===== config.mk =====
export PLATFORM = asap7
export DESIGN_NAME = traffic_phase_controller
export DESIGN_NICKNAME = d
export VERILOG_FILES = /design/src/rtl/traffic_phase_controller.sv
export SDC_FILE = /design/constraint.sdc
export NUM_CORES = 1
export LEC_CHECK = 0
export ABC_CLOCK_PERIOD_IN_PS = 210
export BUFFER_PORTS_ARGS = -buffer_cell BUFx3_ASAP7_75t_R
export CAP_MARGIN = 15
export CORE_MARGIN = 1.5
export CORE_UTILIZATION = 30
export CORNER = BC
export DETAILED_ROUTE_END_ITERATION = 7
export GPL_ROUTABILITY_DRIVEN = 0
export GPL_TIMING_DRIVEN = 0
export PLACE_DENSITY = 0.5
export SLEW_MARGIN = 20
export SYNTH_ARGS = -nofsm -noshare
export SYNTH_HDL_FRONTEND = slang
export SYNTH_SLANG_ARGS = --single-unit
export TNS_END_PERCENT = 1

===== constraint.sdc =====
# times in ps, capacitances in fF
create_clock -name myClock -period 210 [get_ports myClock]
set_input_delay 42 -clock myClock [delete_from_list [all_inputs] [get_ports myClock]]
set_output_delay 42 -clock myClock [all_outputs]
set_load 1 [all_outputs]

===== src/rtl/traffic_phase_controller.sv =====
// Two-road traffic phase controller that sequences main/side green, yellow and all-red
// phases while driving an external BCD count-down timer. Define PED_WALK_EN for pedestrian walk.
module traffic_phase_controller #(
  parameter int unsigned MAIN_TENS    = 3,
  parameter int unsigned SIDE_TENS    = 2,
  parameter int unsigned ALLRED_TICKS = 2
) (
  input  logic       myClock,
  input  logic       reset,
  input  logic       side_req,
  input  logic       cnt_not_zero,
  input  logic       cnt_not_five,
`ifdef PED_WALK_EN
  input  logic       ped_req,
  output logic       walk,
`endif
  output logic       cnt_load,
  output logic [1:0] cnt_tens,
  output logic [2:0] main_light,
  output logic [2:0] side_light,
  output logic [2:0] phase
);

  localparam int unsigned AR_W    = 3;
  localparam int unsigned TENS_W  = 2;
  localparam int unsigned LIGHT_W = 3;
  localparam int unsigned STATE_W = 3;

  localparam logic [LIGHT_W-1:0] L_RED = 3'b100;
  localparam logic [LIGHT_W-1:0] L_YEL = 3'b010;
  localparam logic [LIGHT_W-1:0] L_GRN = 3'b001;

  typedef enum logic [STATE_W-1:0] {
    RED_M  = 3'd0,
    MAIN_G = 3'd1,
    MAIN_Y = 3'd2,
    RED_S  = 3'd3,
    SIDE_G = 3'd4,
    SIDE_Y = 3'd5
  } state_e;

  state_e               state_q, state_d;
  logic [AR_W-1:0]      ar_q, ar_d;
  logic                 side_q, side_d;
  logic                 load_q, load_d;
  logic                 hold_q;
  logic [TENS_W-1:0]    tens_q, tens_d;
  logic [LIGHT_W-1:0]   main_q, main_d;
  logic [LIGHT_W-1:0]   sidel_q, sidel_d;

  logic status_ok;
  logic five_seen;
  logic zero_seen;
  logic ar_done;
  logic enter_side_g;
  logic serve_side;

  // Timer status is stale during the load cycle and the cycle after it.
  assign status_ok    = !load_q && !hold_q;
  // A zero without a preceding five is handled as if the five had been seen.
  assign five_seen    = !cnt_not_five || !cnt_not_zero;
  assign zero_seen    = !cnt_not_zero;
  assign ar_done      = (ar_q == AR_W'(ALLRED_TICKS - 1));
  assign enter_side_g = (state_q == RED_S) && ar_done;

`ifdef PED_WALK_EN
  logic ped_q, ped_d;
  logic walk_q, walk_d;
  logic leave_side_g;

  assign serve_side   = side_q || ped_q;
  assign leave_side_g = (state_q == SIDE_G) && (state_d == SIDE_Y);

  // Pedestrian latch and walk indication, tied to side-green entry/exit.
  always_comb begin
    ped_d  = ped_q || (ped_req && (state_q != SIDE_G));
    walk_d = walk_q;
    if (enter_side_g) begin
      walk_d = ped_q;
      ped_d  = 1'b0;
    end
    if (leave_side_g) begin
      walk_d = 1'b0;
    end
  end

  always_ff @(posedge myClock or posedge reset) begin
    if (reset) begin
      ped_q  <= 1'b0;
      walk_q <= 1'b0;
    end else begin
      ped_q  <= ped_d;
      walk_q <= walk_d;
    end
  end

  assign walk = walk_q;
`else
  assign serve_side = side_q;
`endif

  // Next-state, timer load and side latch.
  always_comb begin
    state_d = state_q;
    load_d  = 1'b0;
    tens_d  = tens_q;
    side_d  = side_q || (side_req && (state_q != SIDE_G));

    case (state_q)
      RED_M: begin
        if (ar_done) begin
          state_d = MAIN_G;
          load_d  = 1'b1;
          tens_d  = TENS_W'(MAIN_TENS);
        end
      end
      MAIN_G: begin
        if (status_ok && five_seen) begin
          if (serve_side) begin
            state_d = MAIN_Y;
          end else begin
            load_d = 1'b1;
            tens_d = TENS_W'(1);
          end
        end
      end
      MAIN_Y: begin
        if (status_ok && zero_seen) begin
          state_d = RED_S;
        end
      end
      RED_S: begin
        if (ar_done) begin
          state_d = SIDE_G;
          load_d  = 1'b1;
          tens_d  = TENS_W'(SIDE_TENS);
        end
      end
      SIDE_G: begin
        if (status_ok && five_seen) begin
          state_d = SIDE_Y;
        end
      end
      SIDE_Y: begin
        if (status_ok && zero_seen) begin
          state_d = RED_M;
        end
      end
      default: begin
        state_d = RED_M;
      end
    endcase

    // Clearing on side-green entry overrides a request in the same cycle.
    if (enter_side_g) begin
      side_d = 1'b0;
    end
  end

  // All-red counter restarts on every phase change and only runs in all-red phases.
  always_comb begin
    ar_d = '0;
    if ((state_d == state_q) && ((state_q == RED_M) || (state_q == RED_S))) begin
      ar_d = ar_q + AR_W'(1);
    end
  end

  // Light pattern follows the next state so the lights register with the phase.
  always_comb begin
    main_d  = L_RED;
    sidel_d = L_RED;
    case (state_d)
      MAIN_G:  main_d  = L_GRN;
      MAIN_Y:  main_d  = L_YEL;
      SIDE_G:  sidel_d = L_GRN;
      SIDE_Y:  sidel_d = L_YEL;
      default: begin
        main_d  = L_RED;
        sidel_d = L_RED;
      end
    endcase
  end

  always_ff @(posedge myClock or posedge reset) begin
    if (reset) begin
      state_q <= RED_M;
      ar_q    <= '0;
      side_q  <= 1'b0;
      load_q  <= 1'b0;
      hold_q  <= 1'b0;
      tens_q  <= '0;
      main_q  <= L_RED;
      sidel_q <= L_RED;
    end else begin
      state_q <= state_d;
      ar_q    <= ar_d;
      side_q  <= side_d;
      load_q  <= load_d;
      hold_q  <= load_q;
      tens_q  <= tens_d;
      main_q  <= main_d;
      sidel_q <= sidel_d;
    end
  end

  assign cnt_load   = load_q;
  assign cnt_tens   = tens_q;
  assign main_light = main_q;
  assign side_light = sidel_q;
  assign phase      = STATE_W'(state_q);

endmodule


# Yosys cells after proc, flatten, opt, wreduce, memory -nomap -nowiden

Index checks and enable logic that the tools add are counted.

Register bits: 17
Input bits: 5

Add/subtract/negate cells: 1
Equality and inequality tests: 16
Muxes and demuxes: 21
Reduce and logical (&&, ||, !) cells: 17

Operators with widths:

| operator                                            | count |
|---|---|
| two-way mux 3 bit                                   | 8 |
| case mux 3 bit (6 select lines)                     | 1 |
| equality test 3 bit, second input constant          | 4 |
| case mux 3 bit (2 select lines)                     | 2 |
| equality test 3 x 1 -> 1 bit, second input constant | 3 |
| equality test 3 x 2 -> 1 bit, second input constant | 3 |
| two-way mux 2 bit                                   | 4 |
| != test 2 bit, second input constant                | 4 |
| logical AND 1 bit                                   | 6 |
| case mux 2 bit (3 select lines)                     | 1 |
| AND reduction 5 bit                                 | 1 |
| zero test 1 bit                                     | 4 |
| two-way mux 1 bit                                   | 4 |
| adder 3 x 1 -> 3 bit, second input constant         | 1 |
| equality test 3 bit                                 | 1 |
| zero test 3 bit                                     | 1 |
| logical OR 1 bit                                    | 3 |
| != test 3 bit, second input constant                | 1 |
| nonzero test 3 bit                                  | 1 |
| case mux 1 bit (2 select lines)                     | 1 |
| OR reduction 2 bit                                  | 1 |

# Longest topological paths before layout

Gate-level depths: netlist (run 1).

Word-level depth: 8
Depth in mapped cells: 6
Gate-level depth less buffers: 5

# Worst setup path after synthesis (run 1)

OpenSTA, ideal clock, no wires.

Path kind: flip-flop to flip-flop
Start: reg ar_q[1]
End: reg sidel_q[0], in the netlist side_light[0]
Library setup time: 14.8 ps
Arrival: 154.2 ps
Data required time: 195.2 ps
Path slack: 41.0 ps
Cell stages (with the launch flop): 6
Buffers on the path: 0
Clock period less this slack: 169.0 ps
Cell sequence: DFFASRHQNx1 -> INVx2 -> OR3x2 -> OR4x2 -> NAND2x2 -> AND3x2

Cells in the longest elaborated chain, start to end: 5

Ends and longest elaborated chain:

| element                              | RTL line | RTL |
|---|---|---|
| start: declaration                   | 43       | `logic [AR_W-1:0] ar_q, ar_d;` |
| start signal: assignment             | 196      | `ar_q <= ar_d;` |
| equality test 3 x 1 -> 1 bit *       | 63       | `assign ar_done = (ar_q == AR_W'(ALLRED_TICKS - 1));` |
| two-way mux 3 bit (on tied branches) | 133, 111 |  |
| case mux 3 bit (6 select lines) *    | 109      | `case (state_q)` |
| net state_d[2]                       | 42       | `state_e state_q, state_d;` |
| equality test 3 bit                  | 172      | `case (state_d)` |
| case mux 3 bit (2 select lines) *    | 172      |  |
| net sidel_d[0]                       | 49       | `logic [LIGHT_W-1:0] sidel_q, sidel_d;` |
| end signal: assignment               | 202      | `sidel_q <= sidel_d;` |
| end: declaration                     | 49       |  |

Mark *: on every way through the listed nets, which the timed path passes. The rest lies on a longest branch.
A chain may end at the register's enable or synchronous reset.

# Worst setup path after layout (run 1)

Same ends and word-level chain as after synthesis.

==> impl_metrics.json, run 1 <==
{
  "globalRoute.totalOverflow": 0,
  "setup_viol": 0,
  "num_io_pins": 17,
  "grt_max_degree": 18,
  "worstMarginPinSlew_ps": 106,
  "synthTopCellsByCount": "17 x DFFASRHQNx1, 16 x INVx1, 8 x AND2x2",
  "async_flop_share_pct": 100,
  "synthTopCellsByArea": "DFFASRHQNx1 49%, OA21x2 5.5%, AND2x2 5.4%",
  "placed_cell_area_um2": 16.5,
  "route.detailed.drc": 0,
  "status": "finished clean",
  "fin_cells": 173,
  "max_freq_mhz": 5560,
  "setup.worst_path.start_class": "flip-flop",
  "synth_ff_type": "DFFASRHQNx1",
  "synth_top_area_cell": "DFFASRHQNx1",
  "fin_tns_setup_ps": 0,
  "hold_buffers": 0,
  "p_total_w": 0.000701,
  "p_per_area_mw_per_mm2": 41300,
  "h-tree-depth": 1,
  "ys_seq_area_share_pct": 49.4,
  "coreArea_um2": 40.6,
  "via_count": 879,
  "synth.distinct_cells": 27,
  "area_growth_pct": 29.8,
  "netlist_instances": 91,
  "antenna_left": 0,
  "end_kind": "flip-flop",
  "r2r_slack_ps": 30,
  "cts_setup_buffers": 0,
  "r2r_end": "side_light[0]$_DFF_PP0_",
  "leakagePower_nw": 8.75,
  "ys_ff_latch": 17,
  "period_minus_slack_ps": 180,
  "drtIter0Drc": 19,
  "path_clk_slew_ps": 23,
  "cts_tree": "done",
  "post_cts_resized": 0,
  "drtPass1Iterations": 3,
  "routed_wl_um": 232,
  "dp.cells": 169,
  "worstReg2RegStart": "ar_q[1]$_DFF_PP0_",
  "die_h_um": 9.60,
  "start_util_pct": 32.2,
  "post-synth-top-count-cell": "DFFASRHQNx1",
  "root_buffer": "BUFx2",
  "irDropWorstVdd_mv": 7.20,
  "yosysWarnings": 1,
  "highest_layer": "M5",
  "dr_wl_m4_um": 17,
  "die_x_um": 9.60,
  "switchingPower_w": 0.000268,
  "wl_m2_um": 101,
  "clockPowerShare_pct": 13.0,
  "post-route-period-util_pct": 85.7,
  "m3_length_um": 107,
  "cts.sinks": 17,
  "drv_cap": 0,
  "clock_latency_ps": 33,
  "whs_ps": 29.2,
  "finalHoldViolations": 0,
  "wire_per_inst_um": 1.34,
  "fillers": 220,
  "netlist_area_um2": 13.0,
  "worstPathRequired_ps": 231,
  "rows": 23,
  "final_area_um2": 16.9,
  "track_usage_pct": 3.26,
  "slew-limit-headroom_pct": 66.9,
  "dpl.hpwl_um": 187,
  "combPwrFrac_pct": 56.3,
  "numPortBuffers": 16,
  "power.internal_w": 0.000432,
  "via_per_inst": 5.08,
  "skew_ps": 2.91,
  "cp_max_fo": 5,
  "avgSynthCellArea_um2": 0.143,
  "die_area_um2": 92.1,
  "rsz0062_at_grt": "no",
  "clockBufferDepth": 2,
  "critical_path_arrival_ps": 201,
  "path_class": "reg2reg",
  "final_max_slew_viol_count": 0,
  "synth_top_area_share_pct": 49.4,
  "diodes": 0,
  "grt_pass1_vias": 812,
  "cts_buffers": 3,
  "rr_worst_depth": 5,
  "grt_pass1_wl_um": 374,
  "worstHoldPathType": "in2async",
  "seqPwrFrac_pct": 30.7,
  "fin_nets": 133,
  "swShare_pct": 38.3,
  "drive_above_1_share_pct": 39.4
}
per-layer routing:
metal / track usage, % / up-vias
M4: 1.45 / 8
M2: 7.26 / 490
M6: 0 / 0
M5: 1.31 / 0
M1: - / 348
M7: 0 / -
M3: 6.01 / 33
critical path, stage by stage (launching register included):
cell         delay [ps]
DFFASRHQNx1          53
INVx2                10
OR3x2                31
OR4x2                38
NAND2x2              13
AND3x2               21
worst max-delay path by stage:
stage                                 start                       to  slack, ps  cells past startpoint
after floorplan           ar_q[1]$_DFF_PP0_  side_light[0]$_DFF_PP0_         41                      5
after global placement    ar_q[1]$_DFF_PP0_  side_light[0]$_DFF_PP0_         34                      5
after detailed placement  ar_q[1]$_DFF_PP0_  side_light[0]$_DFF_PP0_         33                      5
after CTS                 ar_q[1]$_DFF_PP0_  side_light[0]$_DFF_PP0_         30                      5
after global routing      ar_q[1]$_DFF_PP0_  side_light[0]$_DFF_PP0_         25                      5
final                     ar_q[1]$_DFF_PP0_  side_light[0]$_DFF_PP0_         30                      5
per-stage QoR:
| step | util [%] | worst slack (ps) |
|---|---|---|
| 2_1_floorplan | - | 41.0 |
| 3_3_place_gp | 40.6 | 33.8 |
| 3_5_place_dp | 40.6 | 32.6 |
| 4_1_cts | 41.8 | 29.9 |
| 5_1_grt | 41.8 | 25.1 |
| 6_report | 41.8 | 30.1 |
power groups by stage:
| stage | sequential [W] | clock (W) | combinational (W) |
|---|---|---|---|
| after floorplan | 0.000215 | 0 | 0.000309 |
| final | 0.000215 | 0.0000910 | 0.000395 |
| after detailed placement | 0.000220 | 0 | 0.000399 |
| after global placement | 0.000218 | 0 | 0.000400 |
| after global routing | 0.000218 | 0.0000962 | 0.000415 |
| after CTS | 0.000216 | 0.0000930 | 0.000400 |
layout make-up:
| cell class | count | area, um2 | area share (%) |
|---|---|---|---|
| buffer | 3 | 0.379 | 2.24 |
| clock buffer | 4 | 0.452 | 2.67 |
| inverter | 19 | 0.875 | 5.16 |
| multi-input combinational | 51 | 5.31 | 31.3 |
| sequential | 17 | 6.44 | 38.0 |
| tap | 46 | 1.34 | 7.92 |
| tie | 17 | 0.744 | 4.39 |
| timing repair buffer | 16 | 1.40 | 8.26 |
cells by family (layout without fill, tap and decap cells):
family / count (synthesis) / in the layout / share of synthesized area, %
buffers and inverters: 22 / 42 / 9.61
AND/OR/NAND/NOR: 30 / 30 / 22.3
flip-flops: 17 / 17 / 49.4
XOR/XNOR: 1 / 1 / 1.23
AO/OA/AOI/OAI: 20 / 20 / 17.1
other: 1 / 17 / 0.335
layout by cell type (no fill, tap or decap):
master / n
BUFx3: 16
INVx1: 16
OR4x2: 1
OR2x2: 1
AND3x2: 1
NAND3x1: 1
TIEHIx1: 17
AOI21x1: 4
OR4x1: 2
AO221x1: 1
NAND2x2: 1
XNOR2x2: 1
AND3x1: 6
INVx2: 3
OR3x4: 1
AO22x1: 1
AO21x1: 3
DFFASRHQNx1: 17
BUFx2: 3
AO221x2: 1
OAI21x1: 3
NAND2x1: 4
AND2x2: 8
OA21x2: 7
NOR2x1: 1
AND4x1: 1
BUFx6f: 1
BUFx4f: 2
OR3x2: 2
BUFx12: 1
state kept, by name, indices dropped and copies added, names as in the netlist:
signal / cells
main_light: 3
cnt_load: 1
serve_side: 1
phase: 3
hold_q: 1
side_light: 3
cnt_tens: 2
ar_q: 3
(Power assumes the default switching activity.)
==> run 2, diff against run 1 <==
Settings changed: BUFFER_PORTS_ARGS -buffer_cell BUFx3_ASAP7_75t_R to default, DONT_BUFFER_PORTS from default to 1, GPL_ROUTABILITY_DRIVEN 0 to default, PLACE_DENSITY 0.5 to 0.46, SKIP_LAST_GASP from default to 1.
==> run 2 against run 1 <==
Register-to-register slack hardly changed. Sequential share of layout area is 3.9 points higher. Count of clock-buffer cells in the layout unchanged. Clock power fell by 29%. Setup slack better by 1.5 ps. Fmax grew 0.83%. Combinational power fell by 15%. Routed wire length is the same. Total power shrank 12%. Die area is the same. Sequential cell count unchanged. Critical path depth unchanged. Largest cell class unchanged.
==> impl_metrics.json, run 2 (synthesis results as in run 1) <==
{
  "drv_cap": 0,
  "cp_max_fo": 5,
  "worstMarginPinSlew_ps": 108,
  "post-route-period-util_pct": 85.0,
  "num_io_pins": 17,
  "irDropWorstVdd_mv": 5.94,
  "hold_depth": 2,
  "via_count": 825,
  "h-tree-depth": 1,
  "path_class": "reg2reg",
  "start_util_pct": 32.2,
  "via_per_inst": 5.25,
  "post_cts_resized": 0,
  "setup.worst_path.start_class": "flip-flop",
  "status": "finished clean",
  "die_area_um2": 92.1,
  "die_h_um": 9.60,
  "fin_nets": 117,
  "worstHoldPathType": "in2reg",
  "hold_buffers": 0,
  "route.detailed.drc": 0,
  "coreArea_um2": 40.6,
  "slew-limit-headroom_pct": 66.4,
  "routed_wl_um": 232,
  "fin_tns_setup_ps": 0,
  "rsz0062_at_grt": "no",
  "max_freq_mhz": 5600,
  "worstPathRequired_ps": 232,
  "die_x_um": 9.60,
  "root_buffer": "BUFx2",
  "rr_worst_depth": 5,
  "grt_pass1_vias": 749,
  "numPortBuffers": 0,
  "track_usage_pct": 3.34,
  "cts_buffers": 3,
  "final_max_slew_viol_count": 0,
  "drtIter0Drc": 28,
  "routabilityCongestion": 0.468,
  "grt_pass1_wl_um": 365,
  "whs_ps": 15.8,
  "setup_viol": 0,
  "area_growth_pct": 17.9,
  "drtPass1Iterations": 2,
  "skew_ps": 3.22,
  "cts.sinks": 17,
  "critical_path_arrival_ps": 200,
  "path_clk_slew_ps": 24,
  "p_per_area_mw_per_mm2": 40100,
  "cts_tree": "done",
  "globalRoute.totalOverflow": 0,
  "wire_per_inst_um": 1.48,
  "dpl.hpwl_um": 182,
  "antenna_left": 0,
  "rows": 23,
  "cts_setup_buffers": 0,
  "leakagePower_nw": 7.23,
  "finalHoldViolations": 0,
  "clockBufferDepth": 2,
  "diodes": 0,
  "clock_latency_ps": 33,
  "drive_above_1_share_pct": 30.6,
  "period_minus_slack_ps": 178,
  "fillers": 206,
  "grt_max_degree": 18,
  "end_kind": "flip-flop",
  "mostFrequentLayoutCells": "17 x DFFASRHQNx1, 17 x TIEHIx1, 16 x INVx1, 8 x AND2x2, 7 x OA21x2"
}
## run 2: cell types whose count changed in the layout (fill, tap and decap cells not counted), sizes merged
cell	previous run	this run
BUF	23	7
## run 2: path summary, 6_finish.rpt
kind | startpoint | end | slack [ps]
max | ar_q[1]$_DFF_PP0_ | side_light[0]$_DFF_PP0_ | 32
min | cnt_not_five | side_light[1]$_DFF_PP0_ | 16
max reg2reg | ar_q[1]$_DFF_PP0_ | side_light[0]$_DFF_PP0_ | 32
min reg2reg | cnt_load$_DFF_PP0_ | hold_q$_DFF_PP0_ | 41
max in group asynchronous | reset | main_light[2]$_DFF_PP1_ | 147
min in group asynchronous | reset | main_light[0]$_DFF_PP0_ | 18
## run 2: critical path, cell delays in order, from the launching register on
cell and delay (ps):
DFFASRHQNx1 53, INVx2 10, OR3x2 31, OR4x2 39, NAND2x2 13, AND3x2 21
## run 2: power breakdown
part	switching [W]	total, W	internal, W
Clock	0.0000393	0.0000648	0.0000255
Combinational	0.000184	0.000337	0.000153
Sequential	0.0000340	0.000215	0.000181
## run 2: cell type report
type                    count  area (um2)  share of cell area [%]
flip-flops and latches     17        6.44                    41.9
multi-input cells          51        5.31                    34.5
well taps                  46        1.34                    8.72
inverters                  19       0.875                    5.69
tie cells                  17       0.744                    4.83
plain buffers               3       0.379                    2.46
clock buffers               4       0.292                    1.90
## run 2: stage by stage
| step | worst slack [ps] | power [W] | std cells | utilization (%) | instance area [um2] |
|---|---|---|---|---|---|
| floorplan | 41.0 | 0.000524 | 107 | - | 13.7 |
| global placement | 33.6 | 0.000561 | 153 | 37.2 | 15.1 |
| detailed placement | 34.1 | 0.000560 | 153 | 37.2 | 15.1 |
| CTS | 31.8 | 0.000623 | 157 | 37.9 | 15.4 |
| global route | 27.5 | 0.000645 | 157 | 37.9 | 15.4 |
| finish | 31.6 | 0.000617 | 157 | 37.9 | 15.4 |
## run 2: per-layer routing
metal	global-route usage (%)	wire length (um)	vias up
M7	0	0	-
M6	0	0	0
M5	1.36	8	0
M4	1.77	20	10
M3	5.87	101	30
M2	7.51	101	469
M1	-	-	316
==> run 3, diff against run 2 <==
Settings changed: ABC_CLOCK_PERIOD_IN_PS 210 to 180.
Clock period 210 ps to 180 ps, I/O delays scaled along.
==> run 3 against run 2 <==
Non-clock buffer count rose by 2. Via count grew 1.1%. First-iteration DRC count rose by 18%. Routed wire length up 1.3%. Highest routed layer unchanged. Worst hold slack got worse by 5.5 ps. Setup slack got worse by 25 ps. Largest power group unchanged. Design area rose by 1.1%. Count of clock-buffer cells in the layout did not move. Global-route usage stayed put. Critical path depth stayed put.
==> impl_metrics.json, run 3 (synthesis results as in run 1) <==
{
  "rr_worst_depth": 5,
  "clockPowerShare_pct": 10.2,
  "grt_pass1_wl_um": 365,
  "die_area_um2": 92.1,
  "via_count": 834,
  "rows": 23,
  "track_usage_pct": 3.34,
  "die_x_um": 9.60,
  "worstMarginPinSlew_ps": 107,
  "worstReg2RegStart": "phase[1]$_DFF_PP0_",
  "cp_top_family": "simple AND/OR/NAND/NOR gates",
  "path_class": "reg2reg",
  "combPwrFrac_pct": 55.7,
  "max_freq_mhz": 5780,
  "min_from": "cnt_not_five",
  "clockBufferDepth": 2,
  "cp_max_fo": 10,
  "fillers": 209,
  "post-route-period-util_pct": 96.2,
  "cts.sinks": 17,
  "max_stage_delay_ps": 51,
  "swShare_pct": 41.3,
  "area_growth_pct": 19.2,
  "routabilityCongestion": 0.468,
  "seqPwrFrac_pct": 34.1,
  "r2r_slack_ps": 7,
  "routed_wl_um": 235,
  "utilization_pct": 38.3,
  "post_cts_resized": 0,
  "wire_per_inst_um": 1.48,
  "period_minus_slack_ps": 173,
  "drtPass1Iterations": 3,
  "final_max_slew_viol_count": 0,
  "cp_num_buf_inv": 1,
  "hold_end": "side_light[1]$_DFF_PP0_",
  "drtIter0Drc": 33,
  "power.internal_w": 0.000429,
  "dpl.hpwl_um": 182,
  "diodes": 0,
  "cts_setup_buffers": 0,
  "die_h_um": 9.60,
  "route.detailed.drc": 0,
  "fin_nets": 119,
  "worstPathRequired_ps": 201,
  "cts_buffers": 3,
  "globalRoute.totalOverflow": 0,
  "p_per_area_mw_per_mm2": 46900,
  "hold_buffers": 0,
  "coreArea_um2": 40.6,
  "rsz0062_at_grt": "no",
  "switchingPower_w": 0.000301,
  "num_io_pins": 17,
  "start_util_pct": 32.2,
  "critical_path_arrival_ps": 194,
  "numPortBuffers": 0,
  "dp.cells": 153,
  "drv_cap": 0,
  "leakagePower_nw": 7.40,
  "r2r_end": "side_light[0]$_DFF_PP0_",
  "grt_max_degree": 18,
  "status": "finished clean",
  "worstHoldPathType": "in2reg",
  "via_per_inst": 5.25,
  "fin_tns_setup_ps": 0,
  "path_clk_slew_ps": 22,
  "grt_pass1_vias": 749,
  "drive_above_1_share_pct": 31.9,
  "crit_path_top_delay_cell": "DFFASRHQNx1",
  "setup_viol": 0,
  "skew_ps": 2.58,
  "slew-limit-headroom_pct": 66.5,
  "clock_latency_ps": 33,
  "hold_depth": 2,
  "root_buffer": "BUFx2",
  "antenna_left": 0,
  "irDropWorstVdd_mv": 6.88,
  "setup.worst_path.start_class": "flip-flop",
  "finalHoldViolations": 0,
  "fin_cells": 159,
  "crit_chain": "BUFx4f -> AND2x2 -> NAND3x1 -> AND4x1 -> AND3x2",
  "cts_tree": "done",
  "h-tree-depth": 1,
  "mostFrequentLayoutCells": "17 x DFFASRHQNx1, 17 x TIEHIx1, 16 x INVx1, 8 x AND2x2, 7 x OA21x2",
  "end_kind": "flip-flop"
}
## run 3: changes by cell type in the layout (fill, tap and decap cells not counted), sizes merged
cell,change
BUF,+2
## run 3: power by group through the flow
stage | clock (W) | sequential [W] | combinational (W)
finish | 0.0000744 | 0.000249 | 0.000407
floorplan | 0 | 0.000251 | 0.000360
global route | 0.0000825 | 0.000252 | 0.000431
global placement | 0 | 0.000256 | 0.000399
CTS | 0.0000771 | 0.000251 | 0.000399
detailed placement | 0 | 0.000255 | 0.000398
## run 3: final cells by class
type | count | area [um2] | area share (%)
Sequential cell | 17 | 6.44 | 41.4
Clock buffer | 4 | 0.292 | 1.87
Inverter | 19 | 0.875 | 5.62
Tap cell | 46 | 1.34 | 8.62
Buffer | 3 | 0.379 | 2.44
Multi-Input combinational cell | 51 | 5.31 | 34.1
Timing Repair Buffer | 2 | 0.175 | 1.12
Tie cell | 17 | 0.744 | 4.78
## run 3: how the worst max path moves through the flow
stage                              endpoint                from  slack (ps)  cells after the start
global placement    side_light[0]$_DFF_PP0_   ar_q[1]$_DFF_PP0_           4                      5
global route        side_light[0]$_DFF_PP0_  phase[1]$_DFF_PP0_           2                      5
detailed placement  side_light[0]$_DFF_PP0_   ar_q[1]$_DFF_PP0_           4                      5
finish              side_light[0]$_DFF_PP0_  phase[1]$_DFF_PP0_           7                      5
floorplan           side_light[0]$_DFF_PP0_   ar_q[1]$_DFF_PP0_          11                      5
CTS                 side_light[0]$_DFF_PP0_   ar_q[1]$_DFF_PP0_           2                      5
## run 3: layer usage
layer	wire length, um	GRT usage (%)	vias up
M7	0	0	-
M6	0	0	0
M5	8	1.36	0
M4	22	1.77	10
M3	105	5.87	38
M2	98	7.51	466
M1	-	-	320
## run 3: per-stage QoR
| stage | worst slack (ps) | hold WS [ps] | area (um2) | total power, W |
|---|---|---|---|---|
| floorplan | 11.0 | 39.1 | 13.7 | 0.000612 |
| global placement | 3.57 | 40.3 | 15.1 | 0.000655 |
| detailed placement | 4.05 | 40.7 | 15.1 | 0.000653 |
| CTS | 1.76 | 9.26 | 15.4 | 0.000727 |
| global route | 1.59 | 9.03 | 15.6 | 0.000765 |
| finish | 6.87 | 10.3 | 15.6 | 0.000730 |
